This run uses the ASAP7 PDK with modified .lib files. The gates' delay, capacitance and power values were changed, so the results differ from those of the original ASAP7. The other PDK files (.lef, .gds, wire RC) are unchanged.

## src/rtl/hyperbus_arbiter.sv

```systemverilog
// hyperbus_arbiter: round-robin front end that lets two requesters share one HyperBus controller.
// Latency: gnt/done/err are registered 1-cycle pulses after the deciding edge; rdat/rvalid and ctl_rrq/ctl_wrq are combinational.
// Backpressure: a requester holds reqN until gntN; requests raised outside IDLE wait, nothing is queued.
//
// Ports:
//   clk, rstn                      sole clock, asynchronous active-low reset
//   reqN/weN/regN/adrN/wdatN       requester N command (level request, held until gntN)
//   gntN/doneN/errN                requester N accept / completion / failure pulses
//   rdatN/rvalidN                  requester N read data, forwarded live from the controller
//   ctl_adr/ctl_dat_o/ctl_reg      latched command toward the controller
//   ctl_rrq/ctl_wrq                read / write request toward the controller
//   ctl_dat_i/ctl_busy/ctl_dvalid  controller read data, busy and data-valid
//   ctl_error                      sticky controller error
//   fault                          arbiter parked in ERROR until reset
module hyperbus_arbiter #(
   parameter int WIDTH         = 8,
   parameter int ISSUE_TIMEOUT = 15
) (
   input  logic                 clk,
   input  logic                 rstn,

   input  logic                 req0,
   input  logic                 we0,
   input  logic                 reg0,
   input  logic [31:0]          adr0,
   input  logic [2*WIDTH-1:0]   wdat0,
   output logic                 gnt0,
   output logic [2*WIDTH-1:0]   rdat0,
   output logic                 rvalid0,
   output logic                 done0,
   output logic                 err0,

   input  logic                 req1,
   input  logic                 we1,
   input  logic                 reg1,
   input  logic [31:0]          adr1,
   input  logic [2*WIDTH-1:0]   wdat1,
   output logic                 gnt1,
   output logic [2*WIDTH-1:0]   rdat1,
   output logic                 rvalid1,
   output logic                 done1,
   output logic                 err1,

   output logic [31:0]          ctl_adr,
   output logic [2*WIDTH-1:0]   ctl_dat_o,
   input  logic [2*WIDTH-1:0]   ctl_dat_i,
   output logic                 ctl_reg,
   output logic                 ctl_rrq,
   output logic                 ctl_wrq,
   input  logic                 ctl_busy,
   input  logic                 ctl_dvalid,
   input  logic                 ctl_error,
   output logic                 fault
);

   localparam int DW  = 2 * WIDTH;
   localparam int WDW = (ISSUE_TIMEOUT < 1) ? 1 : $clog2(ISSUE_TIMEOUT + 1);

   typedef enum logic [1:0] {
      S_IDLE   = 2'd0,
      S_ISSUE  = 2'd1,
      S_ACTIVE = 2'd2,
      S_ERROR  = 2'd3
   } state_t;

   state_t           r_state;
   state_t           w_state_nxt;

   // r_prio names the requester that wins a tie; it flips away from each winner.
   logic             r_prio;
   logic             r_owner;
   logic             r_we;
   logic             r_reg;
   logic [31:0]      r_adr;
   logic [DW-1:0]    r_wdat;
   logic [WDW-1:0]   r_wdog;
   logic [1:0]       r_gnt;
   logic [1:0]       r_done;
   logic [1:0]       r_err;

   logic             w_pick;
   logic             w_win;
   logic             w_timeout;
   logic [WDW-1:0]   w_wdog_inc;
   logic [1:0]       w_owner_oh;
   logic [1:0]       w_gnt_set;
   logic [1:0]       w_done_set;
   logic [1:0]       w_err_set;

   assign w_pick     = (r_state == S_IDLE) && (req0 || req1);
   // Requester 1 wins when it is alone or when the tie goes its way.
   assign w_win      = req1 && (!req0 || r_prio);
   assign w_wdog_inc = r_wdog + WDW'(1);
   // The cycle that would bring the watchdog to ISSUE_TIMEOUT is the last one allowed.
   assign w_timeout  = (w_wdog_inc == WDW'(ISSUE_TIMEOUT));
   assign w_owner_oh = {r_owner, !r_owner};

   // ---------------------------------------------------------------- state register
   always_ff @(posedge clk or negedge rstn) begin
      if (!rstn) begin
         r_state <= S_IDLE;
      end else begin
         r_state <= w_state_nxt;
      end
   end

   // ---------------------------------------------------------------- next state
   always_comb begin
      w_state_nxt = r_state;
      case (r_state)
         S_IDLE: begin
            if (req0 || req1) begin
               w_state_nxt = S_ISSUE;
            end
         end
         S_ISSUE: begin
            if (ctl_error) begin
               w_state_nxt = S_ERROR;
            end else if (ctl_busy) begin
               w_state_nxt = S_ACTIVE;
            end else if (w_timeout) begin
               w_state_nxt = S_ERROR;
            end
         end
         S_ACTIVE: begin
            // A sticky error outranks the completion seen in the same cycle.
            if (ctl_error) begin
               w_state_nxt = S_ERROR;
            end else if (!ctl_busy) begin
               w_state_nxt = S_IDLE;
            end
         end
         S_ERROR: begin
            w_state_nxt = S_ERROR;
         end
         default: begin
            w_state_nxt = S_IDLE;
         end
      endcase
   end

   // ---------------------------------------------------------------- outputs
   always_comb begin
      w_gnt_set  = 2'b00;
      w_done_set = 2'b00;
      w_err_set  = 2'b00;
      ctl_rrq    = 1'b0;
      ctl_wrq    = 1'b0;
      rvalid0    = 1'b0;
      rvalid1    = 1'b0;
      fault      = 1'b0;
      case (r_state)
         S_IDLE: begin
            if (w_pick) begin
               w_gnt_set = w_win ? 2'b10 : 2'b01;
            end
         end
         S_ISSUE: begin
            ctl_rrq = !r_we;
            ctl_wrq = r_we;
            if (ctl_error || (!ctl_busy && w_timeout)) begin
               w_err_set = w_owner_oh;
            end
         end
         S_ACTIVE: begin
            // The request drops in the very cycle the controller releases busy.
            ctl_rrq = !r_we && ctl_busy;
            ctl_wrq = r_we && ctl_busy;
            rvalid0 = ctl_dvalid && !r_owner;
            rvalid1 = ctl_dvalid && r_owner;
            if (ctl_error) begin
               w_err_set = w_owner_oh;
            end else if (!ctl_busy) begin
               w_done_set = w_owner_oh;
            end
         end
         S_ERROR: begin
            fault = 1'b1;
         end
         default: begin
            fault = 1'b0;
         end
      endcase
   end

   // ---------------------------------------------------------------- datapath and pulses
   always_ff @(posedge clk or negedge rstn) begin
      if (!rstn) begin
         r_prio  <= 1'b0;
         r_owner <= 1'b0;
         r_we    <= 1'b0;
         r_reg   <= 1'b0;
         r_adr   <= '0;
         r_wdat  <= '0;
         r_wdog  <= '0;
         r_gnt   <= 2'b00;
         r_done  <= 2'b00;
         r_err   <= 2'b00;
      end else begin
         r_gnt  <= w_gnt_set;
         r_done <= w_done_set;
         r_err  <= w_err_set;
         if (w_pick) begin
            r_owner <= w_win;
            r_prio  <= !w_win;
            r_we    <= w_win ? we1   : we0;
            r_reg   <= w_win ? reg1  : reg0;
            r_adr   <= w_win ? adr1  : adr0;
            r_wdat  <= w_win ? wdat1 : wdat0;
            r_wdog  <= '0;
         end else if ((r_state == S_ISSUE) && !ctl_busy && !ctl_error) begin
            r_wdog <= w_wdog_inc;
         end
      end
   end

   assign gnt0      = r_gnt[0];
   assign gnt1      = r_gnt[1];
   assign done0     = r_done[0];
   assign done1     = r_done[1];
   assign err0      = r_err[0];
   assign err1      = r_err[1];
   assign rdat0     = rvalid0 ? ctl_dat_i : '0;
   assign rdat1     = rvalid1 ? ctl_dat_i : '0;
   assign ctl_adr   = r_adr;
   assign ctl_dat_o = r_wdat;
   assign ctl_reg   = r_reg;

endmodule

```

## config.mk

```make
export PLATFORM = asap7
export DESIGN_NAME = hyperbus_arbiter
export DESIGN_NICKNAME = d
export VERILOG_FILES = /design/src/rtl/hyperbus_arbiter.sv
export SDC_FILE = /design/constraint.sdc
export NUM_CORES = 1
export LEC_CHECK = 0
export ABC_AREA = 1
export BUFFER_PORTS_ARGS = -buffer_cell BUFx2_ASAP7_75t_R
export CAP_MARGIN = 20
export CORE_MARGIN = 1
export CORE_UTILIZATION = 49
export CORNER = WC
export DETAILED_ROUTE_END_ITERATION = 8
export PLACE_DENSITY = 0.88
export SETUP_SLACK_MARGIN = 5.0
export SYNTH_ARGS = -nofsm -noshare
export SYNTH_HDL_FRONTEND = slang
export SYNTH_SLANG_ARGS = --single-unit
export WC_NLDM_LIB_FILES = /design/modified/asap7sc7p5t_AO_RVT_SS_nldm_211120.lib /design/modified/asap7sc7p5t_INVBUF_RVT_SS_nldm_220122.lib /design/modified/asap7sc7p5t_OA_RVT_SS_nldm_211120.lib /design/modified/asap7sc7p5t_SIMPLE_RVT_SS_nldm_211120.lib /design/modified/asap7sc7p5t_SEQ_RVT_SS_nldm_220123.lib
```

## constraint.sdc

```tcl
# times in ps, capacitances in fF
create_clock -name clk -period 610 [get_ports clk]
set_clock_uncertainty 10 [all_clocks]
set_input_delay 30.5 -clock clk [delete_from_list [all_inputs] [get_ports clk]]
set_output_delay 30.5 -clock clk [all_outputs]
set_load 5 [all_outputs]
```

## asap7_excerpts/config.mk

```make
# Some lines of asap7/config.mk
# The design's config.mk overrides what is set with ?=.
export DONT_USE_CELLS          = *x1p*_ASAP7* *xp*_ASAP7*
export DONT_USE_CELLS          += SDF* ICG*
export IO_PLACER_H             ?= M4
export IO_PLACER_V             ?= M5
export PLACE_DENSITY ?= 0.60
export MIN_ROUTING_LAYER       ?= M2
export MIN_CLK_ROUTING_LAYER   ?= M4
export MAX_ROUTING_LAYER       ?= M7
```

## asap7_excerpts/tech.lef

```lef
# Some lines of asap7/lef/asap7_tech_1x_201209.lef
LAYER M1
  TYPE ROUTING ;
  DIRECTION VERTICAL ;
  PITCH 0.036 ;
  WIDTH 0.018 ;
END M1
LAYER M2
  TYPE ROUTING ;
  DIRECTION HORIZONTAL ;
  WIDTH 0.018 ;
  PITCH 0.045 0.036 ;
END M2
LAYER M3
  TYPE ROUTING ;
  DIRECTION VERTICAL ;
  PITCH 0.036 ;
  WIDTH 0.018 ;
END M3
LAYER M4
  TYPE ROUTING ;
  DIRECTION HORIZONTAL ;
  PITCH 0.048 ;
  WIDTH 0.024 ;
END M4
LAYER M5
  TYPE ROUTING ;
  DIRECTION VERTICAL ;
  PITCH 0.048 ;
  WIDTH 0.024 ;
END M5
LAYER M6
  TYPE ROUTING ;
  DIRECTION HORIZONTAL ;
  PITCH 0.064 ;
  WIDTH 0.032 ;
END M6
LAYER M7
  TYPE ROUTING ;
  DIRECTION VERTICAL ;
  PITCH 0.064 ;
  WIDTH 0.032 ;
  TYPE ROUTING ;
  DIRECTION VERTICAL ;
END M7
# Some lines of asap7/lef/asap7sc7p5t_28_R_1x_220121a.lef
SITE asap7sc7p5t
  CLASS CORE ;
  SIZE 0.054 BY 0.270 ;
END asap7sc7p5t
```

## asap7_excerpts/setRC.tcl

```tcl
# Some lines of asap7/setRC.tcl
# Resistance in kohm and capacitance in fF, per um of wire. Final timing uses extracted values instead.
set_layer_rc -layer M2 -resistance 4.62311E-02 -capacitance 1.84542E-01
set_layer_rc -layer M3 -resistance 3.63251E-02 -capacitance 1.53955E-01
set_layer_rc -layer M4 -resistance 2.03083E-02 -capacitance 1.89434E-01
set_layer_rc -layer M5 -resistance 1.93005E-02 -capacitance 1.71593E-01
set_layer_rc -layer M6 -resistance 1.18619E-02 -capacitance 1.76146E-01
set_layer_rc -layer M7 -resistance 1.25311E-02 -capacitance 1.47030E-01
set_wire_rc -signal -resistance 3.23151E-02 -capacitance 1.73323E-01
set_wire_rc -clock -resistance 5.13971E-02 -capacitance 1.44549E-01
```

## asap7_excerpts/modified/cells.lib

```liberty
/* modified .lib: these are not the original PDK's values */
/* An excerpt, not the whole library; the values are the modified ones that the flow read. It holds,
   for a selection of cell families, the type with the most total area after synthesis of the first
   run. Some cells of the worst setup path after synthesis of the first run are included. Delay
   tables are given for some arcs of that path, cut to the rows and columns near its slews and
   loads. The other tables are samples, cut to their first index points. Units and nominal
   conditions, the same in each file, are given once. Other cells, attributes and tables are
   omitted. */
/* /design/modified/asap7sc7p5t_AO_RVT_SS_nldm_211120.lib (modified) */
library (asap7sc7p5t_AO_RVT_SS_nldm_211120) {
  delay_model : table_lookup;
  capacitive_load_unit (1,ff);
  leakage_power_unit : "1pW";
  time_unit : "1ps";
  voltage_unit : "1V";
  nom_voltage : 0.63;
  lu_table_template (delay_template_7x7_x1) {
    variable_1 : input_net_transition;
    variable_2 : total_output_net_capacitance;
  }
  power_lut_template (power_template_7x7_x1) {
    variable_1 : input_transition_time;
    variable_2 : total_output_net_capacitance;
  }
  cell (AO21x1_ASAP7_75t_R) {
    area : 0.08748;
    leakage_power () {
      value : 1228.59;
    }
    pin (Y) {
      direction : output;
      function : "(A1 * A2) + (B)";
      max_capacitance : 46.08;
      timing () {
        related_pin : "A1";
        timing_sense : positive_unate;
        timing_type : combinational;
        cell_rise (delay_template_7x7_x1) {
          index_1 ("5, 10, 20");
          index_2 ("0.72, 1.44");
          values ( \
            "21.8321, 26.4778", \
            "22.9493, 27.5977", \
            "25.1101, 29.7282" \
          );
        }
      }
      internal_power () {
        related_pin : "B";
        when : "(!A1 * !A2)";
        rise_power (power_template_7x7_x1) {
          index_1 ("5, 10");
          index_2 ("0.72, 1.44");
          values ( \
            "0.073485, 0.0758956", \
            "0.0713564, 0.0738603" \
          );
        }
      }
    }
    pin (A1) {
      direction : input;
      capacitance : 0.581392;
    }
    pin (A2) {
      direction : input;
      capacitance : 0.596925;
    }
    pin (B) {
      direction : input;
      capacitance : 0.597929;
    }
  }
}
/* /design/modified/asap7sc7p5t_INVBUF_RVT_SS_nldm_220122.lib (modified) */
library (asap7sc7p5t_INVBUF_RVT_SS_nldm_211120) {
  lu_table_template (delay_template_7x7_x1) {
    variable_1 : input_net_transition;
    variable_2 : total_output_net_capacitance;
  }
  cell (BUFx3_ASAP7_75t_R) {
    area : 0.08748;
    leakage_power () {
      value : 3903.81;
    }
    pin (Y) {
      direction : output;
      function : "A";
      max_capacitance : 92.16;
    }
    pin (A) {
      direction : input;
      capacitance : 0.552445;
    }
  }
  cell (BUFx6f_ASAP7_75t_R) {
    area : 0.1458;
    pin (Y) {
      direction : output;
      function : "A";
      max_capacitance : 184.32;
      timing () {
        related_pin : "A";
        timing_sense : positive_unate;
        timing_type : combinational;
        cell_rise (delay_template_7x7_x1) {
          index_1 ("40, 80");
          index_2 ("5.76, 11.52, 23.04");
          values ( \
            "46.6068, 55.2591, 71.5076", \
            "58.7392, 67.5144, 83.8264" \
          );
        }
      }
    }
    pin (A) {
      direction : input;
      capacitance : 1.05209;
    }
  }
  cell (INVx1_ASAP7_75t_R) {
    area : 0.04374;
    leakage_power () {
      value : 714.23;
    }
    pin (Y) {
      direction : output;
      function : "!A";
      max_capacitance : 46.08;
    }
    pin (A) {
      direction : input;
      capacitance : 0.711882;
    }
  }
  cell (INVx2_ASAP7_75t_R) {
    area : 0.05832;
    pin (Y) {
      direction : output;
      function : "!A";
      max_capacitance : 92.16;
      timing () {
        related_pin : "A";
        timing_sense : negative_unate;
        timing_type : combinational;
        cell_rise (delay_template_7x7_x1) {
          index_1 ("80, 160");
          index_2 ("2.88, 5.76, 11.52");
          values ( \
            "44.2605, 62.3611, 88.8188", \
            "58.5711, 83.7623, 121.041" \
          );
        }
      }
    }
    pin (A) {
      direction : input;
      capacitance : 1.36451;
    }
  }
  cell (INVx4_ASAP7_75t_R) {
    area : 0.08748;
    pin (Y) {
      direction : output;
      function : "!A";
      max_capacitance : 184.32;
      timing () {
        related_pin : "A";
        timing_sense : negative_unate;
        timing_type : combinational;
        cell_rise (delay_template_7x7_x1) {
          index_1 ("20, 40, 80");
          index_2 ("5.76, 11.52, 23.04");
          values ( \
            "24.7432, 36.563, 60.251", \
            "33.0943, 46.1253, 69.6228", \
            "44.3935, 62.5243, 89.0472" \
          );
        }
      }
    }
    pin (A) {
      direction : input;
      capacitance : 2.67026;
    }
  }
}
/* /design/modified/asap7sc7p5t_SIMPLE_RVT_SS_nldm_211120.lib (modified) */
library (asap7sc7p5t_SIMPLE_RVT_SS_nldm_211120) {
  lu_table_template (delay_template_7x7_x1) {
    variable_1 : input_net_transition;
    variable_2 : total_output_net_capacitance;
  }
  power_lut_template (power_template_7x7_x1) {
    variable_1 : input_transition_time;
    variable_2 : total_output_net_capacitance;
  }
  cell (AND3x4_ASAP7_75t_R) {
    area : 0.20412;
    leakage_power () {
      value : 6853.54;
    }
    pin (Y) {
      direction : output;
      function : "(A * B * C)";
      max_capacitance : 184.32;
      timing () {
        related_pin : "A";
        timing_sense : positive_unate;
        timing_type : combinational;
        cell_fall (delay_template_7x7_x1) {
          index_1 ("40, 80");
          index_2 ("5.76, 11.52, 23.04");
          values ( \
            "76.8693, 89.1141, 110.925", \
            "95.8715, 108.44, 130.34" \
          );
        }
      }
    }
    pin (A) {
      direction : input;
      capacitance : 1.10628;
    }
    pin (B) {
      direction : input;
      capacitance : 1.05629;
    }
    pin (C) {
      direction : input;
      capacitance : 1.09421;
    }
  }
  cell (NAND2x1_ASAP7_75t_R) {
    area : 0.08748;
    leakage_power () {
      value : 1591.04;
    }
    pin (Y) {
      direction : output;
      function : "(!A) + (!B)";
      max_capacitance : 46.08;
      timing () {
        related_pin : "A";
        timing_sense : negative_unate;
        timing_type : combinational;
        cell_rise (delay_template_7x7_x1) {
          index_1 ("5, 10, 20");
          index_2 ("0.72, 1.44, 2.88");
          values ( \
            "24.1539, 31.8128, 46.8078", \
            "26.807, 34.5317, 49.589", \
            "32.5155, 40.1933, 55.251" \
          );
        }
      }
    }
    pin (A) {
      direction : input;
      capacitance : 1.05438;
    }
    pin (B) {
      direction : input;
      capacitance : 1.05387;
    }
  }
  cell (NOR2x1_ASAP7_75t_R) {
    area : 0.08748;
    leakage_power () {
      value : 1163.18;
    }
    pin (Y) {
      direction : output;
      function : "(!A * !B)";
      max_capacitance : 46.08;
      timing () {
        related_pin : "B";
        timing_sense : negative_unate;
        timing_type : combinational;
        cell_fall (delay_template_7x7_x1) {
          index_1 ("20, 40");
          index_2 ("1.44, 2.88, 5.76");
          values ( \
            "17.7385, 24.2956, 37.2698", \
            "23.7376, 31.2153, 44.2022" \
          );
        }
      }
      internal_power () {
        related_pin : "B";
        rise_power (power_template_7x7_x1) {
          index_1 ("5, 10, 20");
          index_2 ("0.72, 1.44, 2.88");
          values ( \
            "0.132507, 0.134435, 0.135494", \
            "0.128954, 0.131267, 0.133202", \
            "0.126088, 0.12797, 0.130859" \
          );
        }
      }
    }
    pin (A) {
      direction : input;
      capacitance : 0.949607;
    }
    pin (B) {
      direction : input;
      capacitance : 0.965211;
    }
  }
  cell (NOR2x2_ASAP7_75t_R) {
    area : 0.1458;
    pin (Y) {
      direction : output;
      function : "(!A * !B)";
      max_capacitance : 92.16;
      timing () {
        related_pin : "B";
        timing_sense : negative_unate;
        timing_type : combinational;
        cell_fall (delay_template_7x7_x1) {
          index_1 ("40, 80");
          index_2 ("2.88, 5.76, 11.52");
          values ( \
            "23.9113, 31.3713, 44.3301", \
            "32.5338, 42.8381, 58.3879" \
          );
        }
      }
    }
    pin (A) {
      direction : input;
      capacitance : 1.82823;
    }
    pin (B) {
      direction : input;
      capacitance : 1.94649;
    }
  }
  cell (OR2x2_ASAP7_75t_R) {
    area : 0.08748;
    leakage_power () {
      value : 2156.09;
    }
    pin (Y) {
      direction : output;
      function : "(A) + (B)";
      max_capacitance : 92.16;
      timing () {
        related_pin : "A";
        timing_sense : positive_unate;
        timing_type : combinational;
        cell_rise (delay_template_7x7_x1) {
          index_1 ("5, 10, 20");
          index_2 ("1.44, 2.88, 5.76");
          values ( \
            "24.6494, 29.6633, 38.738", \
            "26.4287, 31.4379, 40.5412", \
            "29.8003, 34.7965, 43.878" \
          );
        }
      }
    }
    pin (A) {
      direction : input;
      capacitance : 0.548719;
    }
    pin (B) {
      direction : input;
      capacitance : 0.564712;
    }
  }
  cell (TIEHIx1_ASAP7_75t_R) {
    area : 0.04374;
    leakage_power () {
      value : 1.85077;
    }
    pin (H) {
      direction : output;
      function : "1";
    }
  }
  cell (XOR2x2_ASAP7_75t_R) {
    area : 0.16038;
    leakage_power () {
      value : 4805.63;
    }
    pin (Y) {
      direction : output;
      function : "(A * !B) + (!A * B)";
      max_capacitance : 92.16;
      timing () {
        related_pin : "A";
        timing_sense : positive_unate;
        timing_type : combinational;
        when : "!B";
        cell_rise (delay_template_7x7_x1) {
          index_1 ("5, 10");
          index_2 ("1.44, 2.88, 5.76");
          values ( \
            "31.7487, 37.6169, 47.7279", \
            "33.1486, 39.0043, 49.1081" \
          );
        }
      }
    }
    pin (A) {
      direction : input;
      capacitance : 0.940453;
    }
    pin (B) {
      direction : input;
      capacitance : 1.00028;
    }
  }
}
/* /design/modified/asap7sc7p5t_SEQ_RVT_SS_nldm_220123.lib (modified) */
library (asap7sc7p5t_SEQ_RVT_SS_nldm_220123) {
  lu_table_template (delay_template_7x7) {
    variable_1 : input_net_transition;
    variable_2 : total_output_net_capacitance;
  }
  power_lut_template (passive_power_template_7x1) {
    variable_1 : input_transition_time;
  }
  cell (DFFASRHQNx1_ASAP7_75t_R) {
    area : 0.37908;
    leakage_power () {
      value : 3924.3;
    }
    pin (QN) {
      direction : output;
      function : "IQN";
      max_capacitance : 46.08;
      timing () {
        related_pin : "CLK";
        timing_sense : non_unate;
        timing_type : rising_edge;
        cell_fall (delay_template_7x7) {
          index_1 ("5, 10");
          index_2 ("2.88, 5.76");
          values ( \
            "149.607, 179.199", \
            "152.28, 181.852" \
          );
        }
      }
    }
    pin (CLK) {
      direction : input;
      capacitance : 0.507759;
      internal_power () {
        when : "(!D * !RESETN * !SETN * !QN)";
        rise_power (passive_power_template_7x1) {
          index_1 ("5, 10, 20");
          values ( \
            "0.184673, 0.183306, 0.181139" \
          );
        }
      }
    }
    pin (D) {
      direction : input;
      capacitance : 0.617539;
    }
    pin (RESETN) {
      direction : input;
      capacitance : 0.823709;
    }
    pin (SETN) {
      direction : input;
      capacitance : 1.2009;
    }
    ff (IQN,IQNN) {
      clear : "!SETN";
      clocked_on : "CLK";
      next_state : "!D";
      preset : "!RESETN";
    }
  }
}
```

The following results are with the modified .lib, not the original.
; Word-level counts from Yosys, hierarchy flattened
; Index checks and enable logic that the tools add are counted.
[totals]
regBits = 64
out_inout_bits = 92
[op_classes]
addsub = 1
eq_ne = 7
muxes = 29
reduce_logical = 21
[ops]
columns = op, count
row1 = 2-to-1 mux 16 bit, 3
row2 = 2-to-1 mux 32 bit, 1
row3 = 2-to-1 mux 2 bit, 14
row4 = logical AND 1 bit, 9
row5 = 2-to-1 mux 4 bit, 2
row6 = one-hot mux 2 bit (4 select lines), 1
row7 = logical NOT 1 bit, 6
row8 = 2-to-1 mux 1 bit, 5
row9 = adder 4 x 1 -> 4 bit (second input constant), 1
row10 = equality test 2 bit (second input constant), 2
row11 = equality test 4 bit (second input constant), 1
row12 = inequality test 4 bit (second input constant), 1
row13 = one-hot mux 1 bit (2 select lines), 2
row14 = one-hot mux 2 bit (2 select lines), 1
row15 = logical OR 1 bit, 3
row16 = inequality test 3 bit (second input constant), 1
row17 = AND reduction 3 bit, 1
row18 = equality test 2 x 1 -> 1 bit (second input constant), 1
row19 = logical NOT 2 bit, 1
row20 = inequality test 2 x 1 -> 1 bit (second input constant), 1
row21 = nonzero test 2 bit, 1

; Depth between registers and ports, before layout
; Gate-level depths: netlist of the first run.
[depth]
word_depth = 6
ltp_mapped = 7

; Worst setup path after synthesis of the first run
; Ideal clock, no wire load.
[synth_path]
path_kind = register -> output
start = reg r_state[0]
end = out rdat0[10]
arrival_time_ps = 486.5
path_slack_ps = 83.0
path_stages_with_launch = 7
n_path_buf = 1
path_cell_list = DFFASRHQNx1 INVx2 NOR2x2 AND3x4 INVx4 BUFx6f NOR2x1
[synth_via]
elab_chain_len = 3
[synth_lines]
columns = item, line
row1 = start: declaration, 66  ; state_t r_state;
row2 = start signal: assignment, 103  ; r_state <= w_state_nxt;
row3 = equality test 2 bit, 152  ; case (r_state)
row4 = 2-to-1 mux 1 bit, 152
row5 = net rvalid0, 29  ; output logic rvalid0,
row6 = 2-to-1 mux 16 bit, 223  ; assign rdat0 = rvalid0 ? ctl_dat_i : '0;
row7 = end: declaration, 28  ; output logic [2*WIDTH-1:0] rdat0,
; The timed path passes the listed nets, and every way through them passes these cells.

; Worst setup path in the final report of the first run
[layout_path]
start = reg r_state[1]
end = out ctl_rrq
[layout_via]
elab_chain_len = 2
elab_cells_between_ends = 3
cone_classes = 2 x eq/ne / 1 x mux
[layout_lines]
columns = item, line
row1 = equality test 2 bit / equality test 2 x 1 -> 1 bit (equally long branches), 152
row2 = one-hot mux 1 bit (2 select lines) *, 152
row3 = end: declaration, 48  ; output logic ctl_rrq,
; Mark *: on every way between the ends. The rest lies on a longest branch, timed or not.

; The excerpt's cells in the synthesized netlist of the first run
[synth_cells_by_type]
columns = cell_type, count, area_um2
row1 = DFFASRHQNx1, 64, 24.261
row2 = NOR2x1, 149, 13.035
row3 = AO21x1, 109, 9.535
row4 = INVx1, 134, 5.861
row5 = BUFx3, 11, 0.962
row6 = AND3x4, 2, 0.408
row7 = BUFx6f, 2, 0.292
row8 = NOR2x2, 2, 0.292
row9 = NAND2x1, 3, 0.262
row10 = INVx4, 2, 0.175
row11 = OR2x2, 2, 0.175
row12 = XOR2x2, 1, 0.160
row13 = INVx2, 1, 0.058
row14 = TIEHIx1, 1, 0.044
row15 = types not in the excerpt (13), 29, 3.601
row16 = all cells, 512, 59.122

; Cell delays on the worst setup path before layout of the first run
; Ideal clock, no wire load.
[synth_path_start]
path_kind = register -> output
launch_clock_arrival_ps = 0.0
[synth_arcs]
columns = cell_type, pins, edge_in_out, input_transition_ps, fanout, load_cap_fF, arc_delay_ps, t_out_ps
row1 = DFFASRHQNx1, CLK -> QN, rise -> fall, 0.0, 6, 4.97, 168.4, 168.4
row2 = INVx2, A -> Y, fall -> rise, 114.6, 3, 4.32, 61.0, 229.4
row3 = NOR2x2, B -> Y, rise -> fall, 75.5, 5, 4.54, 37.3, 266.7
row4 = AND3x4, A -> Y, fall -> fall, 55.4, 2, 7.67, 88.3, 355.0
row5 = INVx4, A -> Y, fall -> rise, 45.8, 7, 6.84, 37.3, 392.4
row6 = BUFx6f, A -> Y, rise -> rise, 45.3, 10, 9.65, 54.1, 446.4
row7 = NOR2x1, B -> Y, rise -> fall, 37.9, 1, 5.00, 40.0, 486.5
[synth_path_end]
arrival_time_ps = 486.5
required_time_ps = 569.5
path_slack_ps = 83.0

The following results are with the modified .lib, not the original.
==> results of run 1 <==
==> layer usage <==
| metal | global-route usage [%] | vias to the layer above |
|---|---|---|
| M1 | - | 2337 |
| M2 | 21.7 | 3040 |
| M3 | 28.5 | 454 |
| M4 | 3.59 | 153 |
| M5 | 6.57 | 0 |
| M6 | 0 | 0 |
| M7 | 0 | - |
==> worst max-delay path, stage by stage, from the launching register on <==
cell and delay (ps):
DFFASRHQNx1 145, BUFx3 61, BUFx3 41, XOR2x2 61
AND3x1 58, BUFx2 59
==> power breakdown <==
group / switching [mW] / total, mW / internal, mW
clock: 0.0375 / 0.0639 / 0.0263
sequential: 0.00361 / 0.0785 / 0.0747
combinational: 0.0358 / 0.0649 / 0.0281
==> cell families (layout without fill, tap and decap cells) <==
logic type	count (synthesis)	after routing	synth area share [%]
AND/OR/NAND/NOR	168	168	25.8
buffers and inverters	162	551	14.9
AO/OA/AOI/OAI	116	116	17.9
XOR/XNOR	1	1	0.271
other	1	64	0.0740
flip-flops	64	64	41.0
==> worst min path at each step <==
stage / startpoint / slack [ps] / cells after the start / endpoint
floorplan: rstn / -20 / 0 / ctl_adr[0]
global placement: rstn / 56 / 1 / ctl_adr[12]
detailed placement: rstn / 56 / 1 / ctl_adr[14]
CTS: req0 / 0.6 / 6 / r_wdog[1]
global route: adr0[27] / 0.8 / 6 / ctl_adr[27]
finish: adr0[12] / 3 / 6 / ctl_adr[12]
==> cell usage in the layout (no fill, tap or decap) <==
cell / n
AO211x2: 1
BUFx3: 16
XOR2x2: 1
AND4x1: 2
OR2x2: 2
INVx1: 133
OR3x1: 1
BUFx2: 366
INVx3: 3
BUFx4: 12
NAND2x1: 3
INVx6: 2
AO21x1: 109
TIEHIx1: 64
AND3x1: 2
INVx5: 1
AOI21x1: 3
BUFx6f: 16
AND2x4: 1
DFFASRHQNx1: 64
NOR2x2: 2
NOR2x1: 149
AND2x2: 2
INVx2: 2
AOI22x1: 2
AND3x4: 2
NOR3x1: 2
AOI211x1: 1
==> cell type report <==
type                       instances  area (µm²)  area share (%)
multi-input combinational        285        26.0            27.8
sequential                        64        24.3            25.9
timing repair inverter             1       0.102           0.109
timing repair buffer             396        30.1            32.2
clock buffer                      14        1.56            1.67
clock inverter                     2       0.146           0.156
tap                               80        2.33            2.49
inverter                         138        6.24            6.67
tie                               64        2.80            2.99
==> Yosys cell counts <==
library cell / n / area share (%)
AND2x2: 2 / 0.30
AND2x4: 1 / 0.25
AND3x1: 2 / 0.30
AND3x4: 2 / 0.69
AND4x1: 2 / 0.35
AO211x2: 1 / 0.39
AO21x1: 109 / 16
AOI211x1: 1 / 0.30
AOI21x1: 3 / 0.59
AOI22x1: 2 / 0.49
BUFx12f: 3 / 1.3
BUFx2: 8 / 0.99
BUFx3: 11 / 1.6
BUFx6f: 2 / 0.49
DFFASRHQNx1: 64 / 41
INVx1: 134 / 9.9
INVx2: 1 / 0.099
INVx3: 1 / 0.12
INVx4: 2 / 0.30
NAND2x1: 3 / 0.44
NOR2x1: 149 / 22
NOR2x2: 2 / 0.49
NOR3x1: 2 / 0.54
OR2x2: 2 / 0.30
OR3x1: 1 / 0.15
TIEHIx1: 1 / 0.074
XOR2x2: 1 / 0.27
==> metrics by stage <==
step	hold slack [ps]	instances	power (mW)	worst slack, ps	cell area, µm²
2_1_floorplan	-20.2	575	0.114	83.0	61.9
3_3_place_gp	56.2	852	0.130	113	78.1
3_5_place_dp	56.5	852	0.130	99.9	78.1
4_1_cts	0.582	1036	0.205	8.54	92.2
5_1_grt	0.789	1044	0.215	2.95	93.5
6_report	2.51	1044	0.207	23.3	93.5
==> repair_timing <==
| action | 4_1_cts | 5_1_grt |
|---|---|---|
| pin swaps | 0 | 1 |
| hold buffers | 165 | 5 |
| setup buffers | 3 | 2 |
| setup endpoints to repair | 32 | 32 |
| gates cloned | 0 | 1 |
| hold endpoints to repair | 93 | 6 |
==> results.yml, run 1 <==
critical_path:
  rrSetupSlack_ps: 74
  cp.required_ps: 570
  crit_end: "ctl_rrq"
  rr_startpoint: "r_state[0]"
  setup.worst_path.start: "r_state[1]"
  crit_fanout: 4
  r2r_cells: 7
  arrival_ps: 546
  crit_type: "reg2out"
  critPathCaptureType: "output pin"
  r2r_end: "r_wdog[2]"
  cp-start-kind: "flop"
sta:
  finalSetupViolCount: 0
  grt_setup_unrepaired: "false"
  totalNegativeSetupSlack_ps: 0
  slew_viol_final: 0
  period_minus_slack_ps: 587
  fmax_mhz: 1700
  period_share_pct: 96.2
  tightestPinTransition_ps: 202
  maxSlewHeadroom_pct: 36.8
  hold_violations: 0
die:
  ioPinCount: 215
  start_util_pct: 50.2
  rows: 40
  die_area_um2: 169
  dieHeight_um: 13.0
  coreArea_um2: 118
  fp.dieW_um: 13.0
synthesis:
  synth-seq-cells: 64
  syn_inst: 512
  synth_area_um2: 59.1
  yosys_warnings: 1
  yosysSeqAreaShare_pct: 41.0
  synth_area_per_cell_um2: 0.115
  synth.distinct_cells: 27
layout:
  area_growth_pct: 58.2
  antennaDiodeCount: 0
  n_fill_cell: 508
  fin_util_pct: 79.4
  layout-drive-gt1-share_pct: 44.5
  final_nets: 1082
  largest_reg_flops: 32
cts:
  htreeDepth: 3
  root_buffer: "BUFx4"
  cts_inserted_buffers: 9
  path_clk_slew_ps: 47
  cts_tree: "done"
  clk_latency_ps: 119
  cts.sinks: 64
  cts_buffer_depth: 2
route:
  drt_iter0_drc: 126
  first_pass_iters: 4
  wl_m3_um: 928
  viasPerCell: 5.73
  wl_m4_um: 175
  vias: 5984
  ant_nets: 0
  wl_m2_um: 490
  wl_um: 1740
  drc_errors: 0
  routed.top_layer: "M5"
  wl_per_cell_um: 1.66
grt:
  grt_pass1_vias: 6146
  grt_use_total_pct: 12.4
  gr-total-overflow: 0
  grt_max_degree: 59
  grt_pass1_wl_um: 2700
place:
  routabilityCongestion: 0.549
  numPortBuffers: 214
  dp_hpwl_um: 1090
flow_run:
  maxCapViolations: 0
pwr:
  powerDensity_nw_per_um2: 2220
  vdd_drop_max_v: 0.00197
  cellLeakagePower_nw: 1300
status:
  status: "completed"
hold_path:
  min_path_type: "in2reg"
(Power assumes the default switching activity.)
==> run 2, diff against run 1 <==
ABC_AREA = not set   (was 1)
CORE_UTILIZATION = 46   (was 49)
TNS_END_PERCENT = 1   (was not set)
clock period = 650 ps   (was 610 ps; I/O delays follow)
The following results are with the modified .lib, not the original.
==> run 2 against run 1 <==
  * The run now ends with hold timing, setup timing unresolved
  * Worst hold slack worse by 24 ps
  * Design area decreased by 4.5%
  * Global-route usage is 0.48 points higher
  * Critical path depth is the same
  * Area after synthesis down 22%
  * First-iteration DRC count is 21% higher
  * Via count rose by 1.0%
  * Critical path type unchanged
  * Critical endpoint is now rdat1[15]
==> results.yml, run 2 <==
status:
  status: "complete, but fails checks"
  violations: "hold timing, setup timing"
layout:
  mostFrequentLayoutCell: "BUFx2"
  multi_input_area_um2: 16.9
  final_nets: 966
  antennaDiodeCount: 0
  final_cell_mix: "471 x BUFx2, 64 x DFFASRHQNx1, 64 x TIEHIx1"
  largest_reg_flops: 32
  n_fill_cell: 272
  regArea_um2: 24.3
  area_growth_pct: 94.2
  layout-drive-gt1-share_pct: 74.5
  stdcell_count: 920
place:
  dp_hpwl_um: 1010
  place_ws_ps: 68.3
  dpl.cell_count: 612
  routabilityCongestion: 0.560
  numPortBuffers: 214
sta:
  grt_setup_unrepaired: "true"
  tightestPinTransition_ps: 284
  fmax_mhz: 1510
  slew_viol_final: 0
  timing.final.ws_setup_ps: -10.3
  maxSlewHeadroom_pct: 11.2
  period_share_pct: 102
  holdWs_ps: -21.5
  period_minus_slack_ps: 660
  finalSetupViolCount: 31
  hold_violations: 16
die:
  rows: 36
  start_util_pct: 47.6
  die_area_um2: 144
  coreArea_um2: 96.6
  ioPinCount: 215
  dieHeight_um: 12.0
  fp.dieW_um: 12.0
synthesis:
  synth-seq-cells: 64
  yosys_warnings: 1
  synthFlopType: "DFFASRHQNx1"
  syn_inst: 276
  synth_largest_type_area_fraction_pct: 52.7
  synth_area_um2: 46.0
  yosysSeqAreaShare_pct: 52.7
  synth_common_cells: "64 x DFFASRHQNx1, 63 x INVx1, 50 x AO222x2, 32 x AND2x2, 8 x BUFx6f"
  synthArstFlopShare_pct: 100
  yosysMostFrequentCell: "DFFASRHQNx1"
  yosys-top-cells-area: "DFFASRHQNx1 53%, AO222x2 19%, AND2x2 6.1%"
  synth_area_per_cell_um2: 0.167
  yosysTopAreaCell: "DFFASRHQNx1"
  synth.distinct_cells: 27
critical_path:
  crit_type: "reg2out"
  cp-start-kind: "flop"
  cp.required_ps: 608
  arrival_ps: 618
  critPathCaptureType: "output pin"
  crit_fanout: 9
pwr:
  vdd_drop_max_v: 0.00134
  cellLeakagePower_nw: 1530
  totalPowerFinal_mw: 0.179
  powerDensity_nw_per_um2: 2000
cts:
  cts_buffer_depth: 2
  path_clk_slew_ps: 83
  clk_latency_ps: 131
  root_buffer: "BUFx2"
  htreeDepth: 3
  cts_inserted_buffers: 9
  cts_tree: "done"
  cts.sinks: 64
grt:
  grt_max_degree: 44
  gr-total-overflow: 0
  grt_pass1_wl_um: 2410
  grt_pass1_vias: 4849
  grt_use_total_pct: 12.9
route:
  drc_errors: 0
  drt_iter0_drc: 153
  wl_um: 2120
  viasPerCell: 6.57
  ant_nets: 0
  vias: 6046
  first_pass_iters: 4
  wl_per_cell_um: 2.31
hold_path:
  min_path_type: "in2reg"
flow_run:
  maxCapViolations: 0
[run 2: cell types whose count changed after synthesis, moves of 6 or more]
| cell | delta |
|---|---|
| NOR2x1 | -144 |
| AO21x1 | -106 |
| INVx1 | -71 |
| BUFx3 | -7 |
| AND2x2 | +30 |
| AO222x2 | +50 |
| BUFx6f | +6 |
[run 2: worst max-delay path, cell delays in order, from the launching register on]
cell and delay (ps):
DFFASRHQNx1 194, INVx4 30, AND2x4 65, AND3x4 85
AND2x2 60, BUFx3 49
[run 2: stage by stage]
step	TNS, ps	utilization [%]	instance area (µm²)
after floorplan	0	-	48.8
after global placement	0	67.3	65.0
after detailed placement	0	67.3	65.0
after CTS	0	79.8	77.1
after global routing	-528	92.5	89.4
final	-142	92.5	89.4
[run 2: timing repair]
item                                    CTS  global route
setup buffers                             5             1
hold buffers                            130           154
pin swaps                                 3             8
gates cloned                              2             0
hold endpoints to repair                103            44
endpoints found under the setup margin   34            34
[run 2: area by class of cell]
class / instances / area share, %
Inverter: 64 / 3.20
Clock inverter: 7 / 0.636
Clock buffer: 9 / 0.734
Tap cell: 72 / 2.35
Timing Repair Buffer: 514 / 43.9
Tie cell: 64 / 3.13
Sequential cell: 64 / 27.1
Multi-Input combinational cell: 126 / 18.9
[run 2: routing by layer]
layer / share of wire, % / vias to the layer above / GRT usage [%] / wire, µm
M5: 8.0 / 2 / 6.57 / 169
M2: 25 / 2996 / 24.8 / 525
M3: 52 / 831 / 26.8 / 1100
M7: 0 / - / 0 / 0
M1: - / 2056 / - / -
M6: 0 / 0 / 0 / 0
M4: 15 / 161 / 5.21 / 326
[run 2: where the power goes]
| part | internal [mW] | total [mW] | switching, mW |
|---|---|---|---|
| sequential | 0.0574 | 0.0608 | 0.00329 |
| clock | 0.0124 | 0.0534 | 0.0409 |
| combinational | 0.0283 | 0.0643 | 0.0346 |
| total | 0.0982 | 0.179 | 0.0788 |
[run 2: path summary, 6_finish.rpt]
check                              from             to  slack (ps)  cells past startpoint
max reg2reg                  r_state[1]   ctl_dat_o[2]           4                      6
max                          r_state[1]      rdat1[15]         -10                      5
max in group asynchronous          rstn     ctl_adr[2]         550                      5
min reg2reg                ctl_dat_o[9]   ctl_dat_o[9]         132                      2
min                           wdat1[14]  ctl_dat_o[14]         -22                      4
min in group asynchronous          rstn    ctl_adr[16]           6                      5
[run 2: cell families after synthesis]
group                     count (synthesis)  synth area share (%)
and+or+nand+nor                          60                  12.9
AOI/OAI and AO/OA                        63                  22.0
other                                     1                0.0951
xor gates and xnor gates                  1                 0.349
buffers and inverters                    87                  11.9
DFF                                      64                  52.7
==> run 3, diff against run 2 <==
BUFFER_PORTS_ARGS = -buffer_cell BUFx3_ASAP7_75t_R   (was -buffer_cell BUFx2_ASAP7_75t_R)
The following results are with the modified .lib, not the original.
==> run 3 against run 2 <==
  * Non-clock buffer count decreased by 12
  * Utilization increased by 1.8 points
  * The run now ends clean
  * Setup slack improved by 10 ps
  * Design area increased by 2.0%
  * Routed wire length increased by 8.0%
  * Sequential cell count unchanged
  * Sequential power about the same
  * Final cell count decreased by 1.3%
  * Die area unchanged
==> results.yml, run 3 (synthesized netlist as in run 2, its figures left out) <==
place:
  dp_hpwl_um: 1010
  numPortBuffers: 214
  dpl_cell_area_um2: 68.0
  routabilityCongestion: 0.562
status:
  status: "completed"
route:
  viasPerCell: 6.78
  vias: 6156
  wl_m4_um: 332
  first_pass_iters: 4
  ant_nets: 0
  wl_m3_um: 1180
  wl_m2_um: 551
  wl_per_cell_um: 2.53
  drc_errors: 0
  wl_um: 2290
  drt_iter0_drc: 139
cts:
  path_clk_slew_ps: 78
  cts.sinks: 64
  root_buffer: "BUFx2"
  cts_tree: "done"
  clk_latency_ps: 128
  cts_buffer_depth: 2
  htreeDepth: 3
  cts_inserted_buffers: 9
die:
  rows: 36
  dieHeight_um: 12.0
  ioPinCount: 215
  fp.dieW_um: 12.0
  coreArea_um2: 96.6
  die_area_um2: 144
  start_util_pct: 47.6
sta:
  maxSlewHeadroom_pct: 2.92
  holdWs_ps: 7.18
  totalNegativeSetupSlack_ps: 0
  period_share_pct: 100
  hold_violations: 0
  tightestPinTransition_ps: 311
  fmax_mhz: 1540
  slew_viol_final: 0
  grt_setup_unrepaired: "true"
  finalSetupViolCount: 0
  period_minus_slack_ps: 650
grt:
  gr-total-overflow: 0
  grt_max_degree: 43
  grt_use_total_pct: 12.5
  grt_pass1_vias: 4831
  grt_pass1_wl_um: 2360
pwr:
  cellLeakagePower_nw: 1720
  totalPowerFinal_mw: 0.183
  powerDensity_nw_per_um2: 2010
  vdd_drop_max_v: 0.000980
critical_path:
  setup.worst_path.start: "r_state[1]"
  cp.required_ps: 608
  crit_fanout: 9
  arrival_ps: 607
  cpMaxStageDelayCell: "DFFASRHQNx1"
  critPathCaptureType: "output pin"
  cp-start-kind: "flop"
  path_cells: "INVx4 > AND2x4 > AND3x4 > AND2x2 > BUFx3"
  crit_type: "reg2out"
  slowest_delay_ps: 188
  rr_startpoint: "r_state[1]"
layout:
  area_growth_pct: 98.1
  fin_util_pct: 94.4
  antennaDiodeCount: 0
  largest_reg_flops: 32
  final_nets: 954
  layout-drive-gt1-share_pct: 74.0
  mostFrequentLayoutCell: "BUFx2"
  stdcell_area_um2: 91.1
  final_cell_mix: "279 x BUFx2, 212 x BUFx3, 64 x DFFASRHQNx1, 64 x TIEHIx1, 63 x INVx1"
hold_path:
  min_path_type: "in2async"
flow_run:
  maxCapViolations: 0
-- run 3: worst max-delay path, delay by kind of cell (launching register included) --
kind,cells,cell delay (ps)
AND/OR/NAND/NOR,3,209
buffers and inverters,2,79
flip-flops,1,188
-- run 3: worst paths after layout --
kind	to	cells past startpoint	slack, ps
worst max-delay path	rdat0[12]	5	0.1
worst min-delay path	ctl_adr[26]	5	7
worst max register to register	ctl_adr[3]	6	12
worst min register to register	r_prio	2	139
max in group asynchronous	ctl_adr[4]	5	539
min in group clk	ctl_adr[30]	5	7
-- run 3: through the flow --
step / setup WS (ps) / cells
after floorplan: 110 / 339
after CTS: 5.53 / 765
final: 0.108 / 908
after global placement: 104 / 611
after detailed placement: 100 / 611
after global routing: -18.0 / 908
-- run 3: layout make-up --
class / instances / area, µm²
inverters: 64 / 2.84
well taps: 72 / 2.10
flip-flops and latches: 64 / 24.3
fillers: 216 / 5.44
clock inverters: 5 / 0.379
tie cells: 64 / 2.80
repair buffers: 502 / 40.9
clock buffers: 11 / 0.904
multi-input cells: 126 / 16.9
-- run 3: routing by layer --
| layer | vias up | global-route usage (%) | share of wire, % |
|---|---|---|---|
| M7 | - | 0 | 0 |
| M6 | 0 | 0 | 0 |
| M5 | 0 | 6.40 | 10 |
| M4 | 212 | 5.27 | 14 |
| M3 | 843 | 26.0 | 51 |
| M2 | 3069 | 24.0 | 24 |
| M1 | 2032 | - | - |
-- run 3: repair_timing --
item                                    CTS  global route
hold endpoints to repair                102            50
setup buffers                             6             2
hold buffers                            130           141
pin swaps                                 4             9
gates cloned                              2             0
endpoints found under the setup margin   34            34
-- run 3: power by group --
part | total (mW) | internal (mW) | switching (mW)
Clock | 0.0531 | 0.0145 | 0.0386
Combinational | 0.0693 | 0.0322 | 0.0356
Sequential | 0.0610 | 0.0574 | 0.00342
